--- src/rtl/seq_match_pkg.sv ---
// Shared types and constants for the consecutive-match detector.
package seq_match_pkg;

  typedef enum logic [1:0] {
    IDLE     = 2'd0,
    COUNTING = 2'd1,
    MATCHED  = 2'd2
  } state_t;

  localparam logic MODE_MEALY = 1'b0;
  localparam logic MODE_MOORE = 1'b1;

endpackage

--- src/rtl/sat_counter.sv ---
// Saturating up-counter with synchronous clear; holds at all-ones.
module sat_counter #(
  parameter int unsigned W = 16
) (
  input  logic         clk,
  input  logic         reset,
  input  logic         i_clr,
  input  logic         i_inc,
  output logic [W-1:0] o_count
);

  logic [W-1:0] r_count;

  always_ff @(posedge clk) begin
    if (reset || i_clr) begin
      r_count <= '0;
    end else if (i_inc && (r_count != {W{1'b1}})) begin
      r_count <= r_count + W'(1);
    end
  end

  assign o_count = r_count;

endmodule

--- src/rtl/seq_match_detector.sv ---
// Detects runs of MATCH_COUNT consecutive valid words matching pattern under mask,
// with selectable Mealy/Moore hit decoding and a saturating hit counter.
module seq_match_detector
  import seq_match_pkg::*;
#(
  parameter int unsigned WIDTH       = 4,
  parameter int unsigned MATCH_COUNT = 2,
  parameter int unsigned CNT_W       = 16,
  parameter int unsigned RUN_W       = $clog2(MATCH_COUNT + 1)
) (
  input  logic             clk,
  input  logic             reset,
  input  logic             clr,
  input  logic             mode,
  input  logic             in_valid,
  input  logic [WIDTH-1:0] in_data,
  input  logic [WIDTH-1:0] pattern,
  input  logic [WIDTH-1:0] mask,
  output logic             hit,
  output logic [RUN_W-1:0] run_len,
  output logic [CNT_W-1:0] hit_count
);

  state_t           r_state;
  logic [RUN_W-1:0] r_run_len;
  logic [RUN_W-1:0] w_run_inc;
  logic             w_match;
  logic             w_beat;
  logic             w_full_next;
  logic             w_hit_event;

  assign w_match     = ((in_data ^ pattern) & mask) == '0;
  assign w_beat      = in_valid & ~reset & ~clr;
  assign w_run_inc   = (r_run_len == RUN_W'(MATCH_COUNT)) ? r_run_len : r_run_len + RUN_W'(1);
  // A match completes or extends a full run exactly when the incremented count reaches the limit.
  assign w_full_next = (w_run_inc == RUN_W'(MATCH_COUNT));
  assign w_hit_event = w_beat & w_match & w_full_next;

  always_ff @(posedge clk) begin
    if (reset || clr) begin
      r_state   <= IDLE;
      r_run_len <= '0;
    end else if (in_valid) begin
      if (w_match) begin
        r_run_len <= w_run_inc;
        r_state   <= w_full_next ? MATCHED : COUNTING;
      end else begin
        r_run_len <= '0;
        r_state   <= IDLE;
      end
    end
  end

  assign hit     = (mode == MODE_MOORE) ? (r_state == MATCHED) : w_hit_event;
  assign run_len = r_run_len;

  sat_counter #(
    .W(CNT_W)
  ) u_hit_cnt (
    .clk    (clk),
    .reset  (reset),
    .i_clr  (clr),
    .i_inc  (w_hit_event),
    .o_count(hit_count)
  );

endmodule

--- config.mk ---
export PLATFORM = ihp-sg13g2
export DESIGN_NAME = seq_match_detector
export DESIGN_NICKNAME = d
export VERILOG_FILES = /design/src/rtl/seq_match_pkg.sv /design/src/rtl/sat_counter.sv /design/src/rtl/seq_match_detector.sv
export SDC_FILE = /design/constraint.sdc
export NUM_CORES = 1
export LEC_CHECK = 0
export BUFFER_PORTS_ARGS = -buffer_cell sg13g2_buf_1
export CAP_MARGIN = 20
export CORE_AREA = 20 20 83 86
export CTS_CLUSTER_DIAMETER = 50
export DETAILED_ROUTE_END_ITERATION = 10
export DIE_AREA = 0 0 103 106
export PLACE_DENSITY = 0.82
export SLEW_MARGIN = 20
export SYNTH_ARGS = -nofsm -noshare
export SYNTH_HDL_FRONTEND = slang
export SYNTH_SLANG_ARGS = --single-unit
--- constraint.sdc ---
create_clock -name clk -period 3.1 [get_ports clk]
set_input_delay 0.31 -clock clk [delete_from_list [all_inputs] [get_ports clk]]
set_output_delay 0.31 -clock clk [all_outputs]
set_load 0.01 [all_outputs]
# == Word level (Yosys, flattened, before mapping) ==
# Index checks and enable logic that the tools add are counted.
# classes
addsub,2
multipliers,0
div,0
n_lt_le_gt_ge,0
n_eq_ne,4
shifts,0
mux,5
bitwise_logic,8
n_reduce_logical,3
# ops
cell,n
adder 16 x 1 -> 16 bit (second input constant),1
!= test 16 bit (second input constant),1
2-to-1 mux 2 bit,4
equality test 2 bit (second input constant),3
bitwise AND 1 bit,4
bitwise AND 4 bit,1
logical NOT 4 bit,1
bitwise XOR 4 bit,1
adder 2 x 1 -> 2 bit (second input constant),1
NOT 1 bit,2
logical AND 1 bit,1
logical OR 1 bit,1
2-to-1 mux 1 bit,1
# word_totals
register_bits,20
latch_bits,0
ram_bits,0
mem_bits_ro,0
memories,0

# == Depth between registers and ports, before layout ==
# Gate-level depths: netlist of run 1.
# depth
depth_word,6
mapped_depth,7
ltp_nobuf,5

# == Hierarchy ==
# Synthesis of run 1 repeated with hierarchy kept, for this count alone.
# hier_totals
cells_unflattened,137
area_unflattened_um2,2108.3
# by_module_without_submodules
mod,n_inst,cells_per_inst,area_each_um2,seq_area_each_um2
sat_counter,1,98,1602.1,783.8
seq_match_detector,1,39,506.1,147.0

# == Least setup slack after synthesis of run 1 ==
# OpenSTA, ideal clock, no wires.
# synth_timing
path_type,input to output
startpoint,input port in_data[3]
endpoint,output port hit
arrival_ps,1024
setup_slack_ps,1766
stages,5
n_path_buf,1
path_cell_list,xor2_1 -> a221oi_1 -> nand3_1 -> buf_2 -> o21ai_1
# synth_via
elab_chain_len,6
# synth_lines
item,line,text
start: declaration,seq_match_detector.sv:16,"input logic [WIDTH-1:0] in_data,"
bitwise XOR 4 bit,seq_match_detector.sv:32,assign w_match = ((in_data ^ pattern) & mask) == '0;
bitwise AND 4 bit,seq_match_detector.sv:32,
logical NOT 4 bit,seq_match_detector.sv:32,
bitwise AND 1 bit (2 in series),seq_match_detector.sv:37,assign w_hit_event = w_beat & w_match & w_full_next;
2-to-1 mux 1 bit,seq_match_detector.sv:54,assign hit = (mode == MODE_MOORE) ? (r_state == MATCHED) : w_hit_event;
end: declaration,seq_match_detector.sv:19,"output logic hit,"
# No other way between the ends.

# == Worst setup path in the final report of run 1 ==
# Same ends and word-level chain as after synthesis.

==> summary.txt, run 1 <==
Status
  • Outcome: completed

Finish
  • Register area: 931 um^2
  • Share of cells above drive strength 1: 0.0262
  • Layout area overhead: 17.3%
  • Nets: 209
  • Area occupied by multi-input gates: 1030 um^2
  • Fill count: 210
  • Antenna Cells: 0

Worst setup path
  • Maximum fanout along the worst path: 8
  • Crit Path Class: in -> out
  • CP Launch Type: input port
  • CP arrival: 1.41 ns
  • Critical Path Sink Type: output port
  • Worst EP required: 2.79 ns

Placed design
  • # port buffers: 35
  • Final GP Congestion: 0.510
  • Post-DP HPWL: 3.50 mm
  • Pre-CTS WS: 1.38 ns

Route
  • Vias/cell: 5.50
  • Via count: 1051
  • First-iteration detailed-routing DRC count: 79
  • 1st-pass router iterations: 4
  • Routed length per instance: 22.1 um
  • Drt drc: 0
  • Number of routed nets with antenna violations: 0
  • Post-Route WL: 4.22 mm

Global routing
  • Global route overflow: 0
  • Metal3 usage: 0.0718
  • Vias in the first global route: 1054
  • Initial antenna violation count: 0
  • Grt Metal4 use: 0.000460
  • Top Usage Layer GRT: Metal2
  • GRT Total Usage: 0.0574
  • First-pass GRT wire length: 6.77 mm
  • Metal2 GRT Util: 0.173
  • Largest net degree at the start of global routing: 9

Floorplan
  • N_taps: 0
  • Die outline area: 10900 um^2
  • Starting Density: 0.556
  • # IOs: 36
  • Core ar.: 3770 um^2
  • Die height: 106 um
  • Die width: 103 um
  • Placement row count: 16

Synth
  • Post-synthesis cell area: 2100 um^2
  • Count of cell types in the netlist: 26
  • Sequential area share after synthesis: 0.444
  • Cells after Synth: 138
  • Yosys reg bits: 19
  • Yosys warns: 1
  • Post-Syn Area per Cell: 15.2 um^2
  • Synth Flop Type: dfrbpq_1

STA
  • Skew final: 0.00905 ns
  • F_max: 581 MHz
  • Final worst setup slack: 1.38 ns
  • Hold Vio Cnt, Final: 0
  • Pins Over Slew Limit: 0
  • Final setup viols: 0
  • RSZ-0062 raised after global routing: no
  • Min cycle time layout: 1.72 ns
  • Pins over their fanout limit: 0
  • Period utilisation layout: 0.555
  • Final setup TNS: 0 ns
  • Relative slew slack: 0.877
  • Worst slew pin tran: 0.308 ns

Clocking
  • CTS Hold Buffers Added: 0
  • TritonCTS Sinks: 19
  • H-tree depth: 2
  • Clock Latency Late Sink: 0.19 ns
  • Post-CTS sizing: 0
  • Postcts setup bufs: 0
  • CTS tree: done
  • Root Buffer: buf_2
  • Clock slew seen by the registers of the worst setup and hold paths: 0.05 ns
  • Max clock buf depth: 2
  • TritonCTS buffer count: 5

Job
  • Number of max-cap violations: 0

Pwr
  • Leakage power: 87.7 nW
  • Power Dens Cells: 177 nW/um^2
  • VDD IR max: 0.00111 V

Worst hold path
  • Hold WC Path Type: reg -> reg
==> cell usage in the layout (no fill, tap or decap), drive strengths merged <==
cell / Yosys / routed
or2: 2 / 2
buf: 8 / 42
o21ai: 16 / 16
nor2: 14 / 14
dfrbpq: 19 / 19
or3: 4 / 4
inv: 7 / 8
a21oi: 9 / 9
mux2: 5 / 5
nand3: 9 / 9
xor2: 4 / 4
nand4: 4 / 4
nand2: 8 / 8
nand2b: 2 / 2
and2: 12 / 12
and4: 2 / 2
xnor2: 1 / 1
a221oi: 2 / 2
a22oi: 1 / 1
nand3b: 2 / 2
and3: 4 / 4
nor3: 2 / 2
tiehi: 1 / 19
==> through the flow <==
step / total power [mW] / utilization / hold WS (ns) / cell area [um^2] / instances
finish: 0.436 / 0.652 / 0.312 / 2460 / 191
global placement: 0.355 / 0.638 / 0.296 / 2410 / 185
detailed placement: 0.356 / 0.638 / 0.301 / 2410 / 185
CTS: 0.437 / 0.652 / 0.316 / 2460 / 191
floorplan: 0.348 / - / 0.278 / 2230 / 156
global route: 0.449 / 0.652 / 0.347 / 2460 / 191
==> metal layers <==
layer   wire length [um]  vias to the layer above
Metal3              1520                       13
Metal4                36                        0
Metal5                 0                        -
Metal2              2670                      458
Metal1                 -                      580
==> cell usage after synthesis (all sizes together), types with 2 or more instances <==
master	count	area (um^2)
a21oi	9	81.6
nand2b	2	18.1
nand3	9	81.6
and4	2	29.0
nor2	14	102
and3	4	50.8
nor3	2	18.1
dfrbpq	19	931
a221oi	2	29.0
o21ai	16	145
xor2	4	58.1
nand4	4	43.5
buf	8	87.1
nand2	8	58.1
nand3b	2	25.4
or3	4	50.8
inv	7	38.1
and2	12	109
mux2	5	90.7
or2	2	18.1
==> logic make-up after synthesis <==
| logic type | Yosys count | share of synthesized area |
|---|---|---|
| buf+inv | 15 | 0.0597 |
| mux | 5 | 0.0433 |
| other cells | 1 | 0.00346 |
| simple gates | 65 | 0.288 |
| compound gates | 28 | 0.127 |
| flops | 19 | 0.444 |
| xor+xnor | 5 | 0.0346 |
==> worst max-delay path, stage by stage <==
cell,delay (ns)
buf_1,0.06
xor2_1,0.11
a221oi_1,0.30
nand3_1,0.35
o21ai_1,0.16
buf_1,0.13
==> area by class of cell <==
| class | count | area share |
|---|---|---|
| tie cells | 19 | 0.0560 |
| multi-input cells | 103 | 0.420 |
| inverters | 7 | 0.0155 |
| flip-flops and latches | 19 | 0.378 |
| clock buffers | 5 | 0.0184 |
| repair buffers | 37 | 0.109 |
| clock inverters | 1 | 0.00221 |
==> path summary, 6_finish.rpt <==
check / from / end / slack (ns) / depth (start not counted)
max: in_data[3] / hit / 1.38 / 6
min: r_state[0] / r_state[0] / 0.31 / 2
max reg2reg: u_hit_cnt.o_count[2] / u_hit_cnt.o_count[14] / 1.67 / 6
min reg2reg: r_state[0] / r_state[0] / 0.31 / 2
==> state kept, by name, indices dropped and copies added (netlist names) <==
| register | flops |
|---|---|
| r_state | 2 |
| run_len | 1 |
| u_hit_cnt.o_count | 16 |
==> where the power goes <==
part           internal [mW]  switching (mW)  total (mW)
Sequential             0.330        0.000431       0.331
Combinational        0.00722          0.0125      0.0197
Clock                 0.0331          0.0521      0.0852
No activity file was read; power rests on OpenSTA's default activity.
==> run 2, diff against run 1 <==
--- a/config.mk
+++ b/config.mk
@@ -7,11 +7,11 @@
 export LEC_CHECK = 0
 export BUFFER_PORTS_ARGS = -buffer_cell sg13g2_buf_1
 export CAP_MARGIN = 20
-export CORE_AREA = 20 20 83 86
+export CORE_MARGIN = 20
+export CORE_UTILIZATION = 47
 export CTS_CLUSTER_DIAMETER = 50
 export DETAILED_ROUTE_END_ITERATION = 10
-export DIE_AREA = 0 0 103 106
-export PLACE_DENSITY = 0.82
+export PLACE_DENSITY = 0.76
 export SLEW_MARGIN = 20
 export SYNTH_ARGS = -nofsm -noshare
 export SYNTH_HDL_FRONTEND = slang
==> constraint.sdc (replaced) <==
create_clock -name clk -period 1.55 [get_ports clk]
set_input_delay 0.155 -clock clk [delete_from_list [all_inputs] [get_ports clk]]
set_output_delay 0.155 -clock clk [all_outputs]
set_load 0.01 [all_outputs]
==> summary.txt, run 2 (same netlist as run 1, synthesis figures left out) <==
STA
  • Period utilisation layout: 0.825
  • Relative slew slack: 0.884
  • RSZ-0062 raised after global routing: no
  • Pins Over Slew Limit: 0
  • Final setup viols: 0
  • F_max: 782 MHz
  • Final setup TNS: 0 ns
  • Worst slew pin tran: 0.290 ns
  • Hold Vio Cnt, Final: 0
  • Pins over their fanout limit: 0
  • Worst hold slack: 0.183 ns
  • Skew final: 0.0126 ns
  • Min cycle time layout: 1.28 ns

Finish
  • Most common cell after layout, fill and taps aside: buf_1
  • Fill count: 215
  • Area occupied by multi-input gates: 1030 um^2
  • Largest register FFs: 16
  • Layout area overhead: 19.0%
  • Final instance area: 2500 um^2
  • Register area: 931 um^2
  • Nets: 214
  • Share of cells above drive strength 1: 0.0255
  • Antenna Cells: 0
  • Most frequent cells in the layout: buf_1 (42), dfrbpq_1 (19), tiehi (19)
  • Final non-filler cell total: 196

Clocking
  • Clock slew seen by the registers of the worst setup and hold paths: 0.06 ns
  • Post-CTS sizing: 0
  • TritonCTS Sinks: 19
  • Root Buffer: buf_2
  • Clock Latency Late Sink: 0.19 ns
  • CTS tree: done
  • CTS Hold Buffers Added: 0
  • TritonCTS buffer count: 5
  • Max clock buf depth: 2
  • Postcts setup bufs: 0
  • H-tree depth: 2

Pwr
  • Leakage power: 102 nW
  • Power Total: 0.873 mW
  • VDD IR max: 0.00145 V
  • Power Dens Cells: 350 nW/um^2

Job
  • Number of max-cap violations: 0

Route
  • Post-Route WL: 4.10 mm
  • First-iteration detailed-routing DRC count: 29
  • Vias/cell: 5.52
  • Number of routed nets with antenna violations: 0
  • Via count: 1082
  • 1st-pass router iterations: 4
  • Drt drc: 0
  • Routed length per instance: 20.9 um

Worst setup path
  • Largest stage delay, worst path: 0.23 ns
  • CP arrival: 1.12 ns
  • CP Launch Type: flop
  • Crit Path Class: reg -> out
  • Critical Path Sink Type: output port
  • Worst EP required: 1.39 ns
  • Maximum fanout along the worst path: 5
  • Slowest library cell on the worst path: dfrbpq_1
  • Critical-path cell list: xnor2_1 > nor2_1 > nand3_1 > o21ai_1 > buf_1

Global routing
  • Largest net degree at the start of global routing: 9
  • Global route overflow: 0
  • GRT Total Usage: 0.0536
  • First-pass GRT wire length: 6.56 mm
  • Initial antenna violation count: 0
  • Vias in the first global route: 1084

Placed design
  • Dpl cell area: 2450 um^2
  • Final GP Congestion: 0.500
  • Post-DP HPWL: 3.33 mm
  • # port buffers: 35
  • Placed instance count: 190

Floorplan
  • # IOs: 36
  • Die width: 107 um
  • Die outline area: 11400 um^2
  • Core ar.: 4010 um^2
  • Starting Density: 0.524
  • Die height: 107 um
  • N_taps: 0
  • Placement row count: 16

Worst hold path
  • Hold WC Path Type: in -> reg

Status
  • Outcome: completed
[run 2: through the flow]
| step | setup slack (ns) | utilization |
|---|---|---|
| finish | 0.271 | 0.623 |
| global route | 0.146 | 0.623 |
| CTS | 0.246 | 0.623 |
| detailed placement | 0.198 | 0.611 |
| global placement | 0.217 | 0.611 |
| floorplan | 0.400 | - |
[run 2: layout make-up]
type | count | share of cell area
Timing Repair Buffer | 42 | 0.122
Clock inverter | 1 | 0.00218
Sequential cell | 19 | 0.373
Inverter | 7 | 0.0153
Multi-Input combinational cell | 103 | 0.414
Clock buffer | 5 | 0.0182
Tie cell | 19 | 0.0552
[run 2: power by group]
part	internal, mW	switching, mW
clock network	0.0661	0.105
registers	0.661	0.000911
logic	0.0154	0.0243
total	0.742	0.130
[run 2: worst max-delay path: cells and delay by family (launching register included)]
kind / cells / cell delay (ns)
and+or+nand+nor: 2 / 0.32
buffers and inverters: 1 / 0.12
DFF: 1 / 0.23
AOI/OAI and AO/OA: 1 / 0.14
xor gates and xnor gates: 1 / 0.13
[run 2: final timing paths]
kind	startpoint	endpoint	slack [ns]	cells past startpoint
worst max register to register	u_hit_cnt.o_count[2]	u_hit_cnt.o_count[15]	0.29	6
worst max-delay path	r_state[1]	hit	0.27	5
worst min-delay path	in_valid	run_len[0]	0.18	4
worst min register to register	r_state[0]	r_state[0]	0.32	2
[run 2: per-layer routing]
layer   up-vias  routed length, um  track usage
Metal1      586                  -            -
Metal2      481               2280        0.143
Metal4        0                 46            0
Metal5        -                  0            0
Metal3       15               1770       0.0796
==> run 3, diff against run 2 <==
--- a/config.mk
+++ b/config.mk
@@ -8,10 +8,10 @@
 export BUFFER_PORTS_ARGS = -buffer_cell sg13g2_buf_1
 export CAP_MARGIN = 20
 export CORE_MARGIN = 20
-export CORE_UTILIZATION = 47
+export CORE_UTILIZATION = 52
 export CTS_CLUSTER_DIAMETER = 50
 export DETAILED_ROUTE_END_ITERATION = 10
-export PLACE_DENSITY = 0.76
+export PLACE_DENSITY = 0.8
 export SLEW_MARGIN = 20
 export SYNTH_ARGS = -nofsm -noshare
 export SYNTH_HDL_FRONTEND = slang
==> constraint.sdc (replaced) <==
create_clock -name clk -period 1.2 [get_ports clk]
set_input_delay 0.12 -clock clk [delete_from_list [all_inputs] [get_ports clk]]
set_output_delay 0.12 -clock clk [all_outputs]
set_load 0.01 [all_outputs]
==> summary.txt, run 3 (same netlist as run 1, synthesis figures left out) <==
Clocking
  • Clock Latency Late Sink: 0.20 ns
  • H-tree depth: 2
  • Clock slew seen by the registers of the worst setup and hold paths: 0.06 ns
  • CTS Hold Buffers Added: 0
  • TritonCTS Sinks: 19
  • Root Buffer: buf_2
  • TritonCTS buffer count: 5
  • Max clock buf depth: 2
  • CTS tree: done

Pwr
  • Power Total: 1.13 mW
  • Power Dens Cells: 418 nW/um^2
  • VDD IR max: 0.00579 V
  • Leakage power: 76.3 nW

Worst setup path
  • R2R setup slack: 0.04 ns
  • CP arrival: 1.21 ns
  • Cell depth of the worst flop-to-flop path: 6
  • CP Launch Type: flop
  • Worst r2r src: u_hit_cnt.o_count[0]
  • Maximum fanout along the worst path: 6
  • Worst EP required: 1.25 ns
  • Crit Path Class: reg -> reg
  • Reg2reg end: u_hit_cnt.o_count[14]
  • Critical Path Sink Type: flop

Floorplan
  • # IOs: 36
  • Starting Density: 0.552
  • Core ar.: 3800 um^2
  • Placement row count: 16
  • Die outline area: 10700 um^2
  • Die height: 104 um
  • N_taps: 0
  • Die width: 104 um

Placed design
  • Final GP Congestion: 0.547
  • # port buffers: 35
  • Post-DP HPWL: 3.52 mm
  • Dpl cell area: 2550 um^2
  • Pre-CTS WS: -0.0328 ns

Finish
  • Final instance area: 2710 um^2
  • Most common cell after layout, fill and taps aside: buf_1
  • Antenna Cells: 0
  • Nets: 240
  • Largest register FFs: 16
  • Share of cells above drive strength 1: 0.0811
  • Most frequent cells in the layout: buf_1 (64), tiehi (19), o21ai_1 (16)
  • Layout area overhead: 29.3%

Job
  • Number of max-cap violations: 0

Global routing
  • Largest net degree at the start of global routing: 9
  • Metal3 usage: 0.0818
  • First-pass GRT wire length: 6.96 mm
  • Global route overflow: 0
  • Top Usage Layer GRT: Metal2
  • Initial antenna violation count: 0
  • Metal2 GRT Util: 0.172
  • Grt Metal4 use: 0
  • Vias in the first global route: 1092
  • GRT Total Usage: 0.0603

Worst hold path
  • Hold WC Path Type: in -> reg
  • Min-delay src: in_valid
  • Hold path depth: 4
  • Hold path endpoint: run_len[0]

STA
  • RSZ-0062 raised after global routing: yes
  • Final worst setup slack: 0.0370 ns
  • Pins Over Slew Limit: 0
  • F_max: 860 MHz
  • Period utilisation layout: 0.969
  • Skew final: 0.0120 ns
  • Relative slew slack: 0.892
  • Final setup viols: 0
  • Worst slew pin tran: 0.270 ns
  • Hold Vio Cnt, Final: 0
  • Pins over their fanout limit: 0
  • Min cycle time layout: 1.16 ns
  • Worst hold slack: 0.155 ns

Route
  • Post-Route WL: 4.43 mm
  • Metal3 WL: 1.70 mm
  • Number of routed nets with antenna violations: 0
  • Routed length per instance: 19.9 um
  • Metal2 WL: 2.59 mm
  • 1st-pass router iterations: 4
  • WL Metal4: 129 um
  • Drt drc: 0
  • First-iteration detailed-routing DRC count: 114
  • Via count: 1170
  • Vias/cell: 5.27

Status
  • Outcome: completed
[run 3: cell types whose count changed in the layout (fill, tap and decap cells not counted), sizes merged]
cell,previous run,this run
buf,47,73
[run 3: layout make-up]
cell class	instances	area, um^2
fill	202	1090
timing repair buffer	68	501
sequential	19	942
multi-input combinational	103	1040
inverter	7	38.1
clock inverter	1	5.44
clock buffer	5	45.4
tie	19	138
[run 3: per-stage QoR]
| stage | util | TNS [ns] | std cells |
|---|---|---|---|
| after floorplan | - | 0 | 156 |
| after global placement | 0.670 | 0 | 204 |
| after detailed placement | 0.670 | -0.0566 | 204 |
| after CTS | 0.688 | 0 | 211 |
| after global routing | 0.713 | -0.211 | 222 |
| final | 0.713 | 0 | 222 |
[run 3: where the power goes]
group          switching, mW  internal [mW]
Clock                  0.134         0.0853
Sequential          0.000946          0.855
Combinational         0.0348         0.0227
Total                  0.170          0.963
[run 3: per-layer routing]
layer	share of wire	vias up
Metal1	-	638
Metal4	0.029	0
Metal5	0	-
Metal2	0.59	507
Metal3	0.38	25
[run 3: worst max-delay path by stage]
stage / startpoint / endpoint / cells past startpoint / slack, ns
2_1_floorplan: u_hit_cnt.o_count[2] / u_hit_cnt.o_count[12] / 7 / 0.05
3_3_place_gp: in_data[3] / u_hit_cnt.o_count[14] / 8 / 0.003
3_5_place_dp: in_data[3] / u_hit_cnt.o_count[14] / 8 / -0.03
4_1_cts: run_len[0] / hit / 6 / 0.002
5_1_grt: run_len[0] / hit / 6 / -0.04
6_report: u_hit_cnt.o_count[0] / u_hit_cnt.o_count[14] / 6 / 0.04
[run 3: critical path: stages (launching register included)]
cell and delay [ns]:
dfrbpq_2 0.21, and3_2 0.15, and3_1 0.13, nand4_1 0.13, buf_2 0.14, or2_1 0.12
a221oi_1 0.13
[run 3: timing repair]
| item | in CTS | in global routing |
|---|---|---|
| setup endpoints to repair | 2 | 9 |
| pin swaps | 1 | 9 |
| resized for setup | 3 | 9 |
| setup buffers | 1 | 11 |
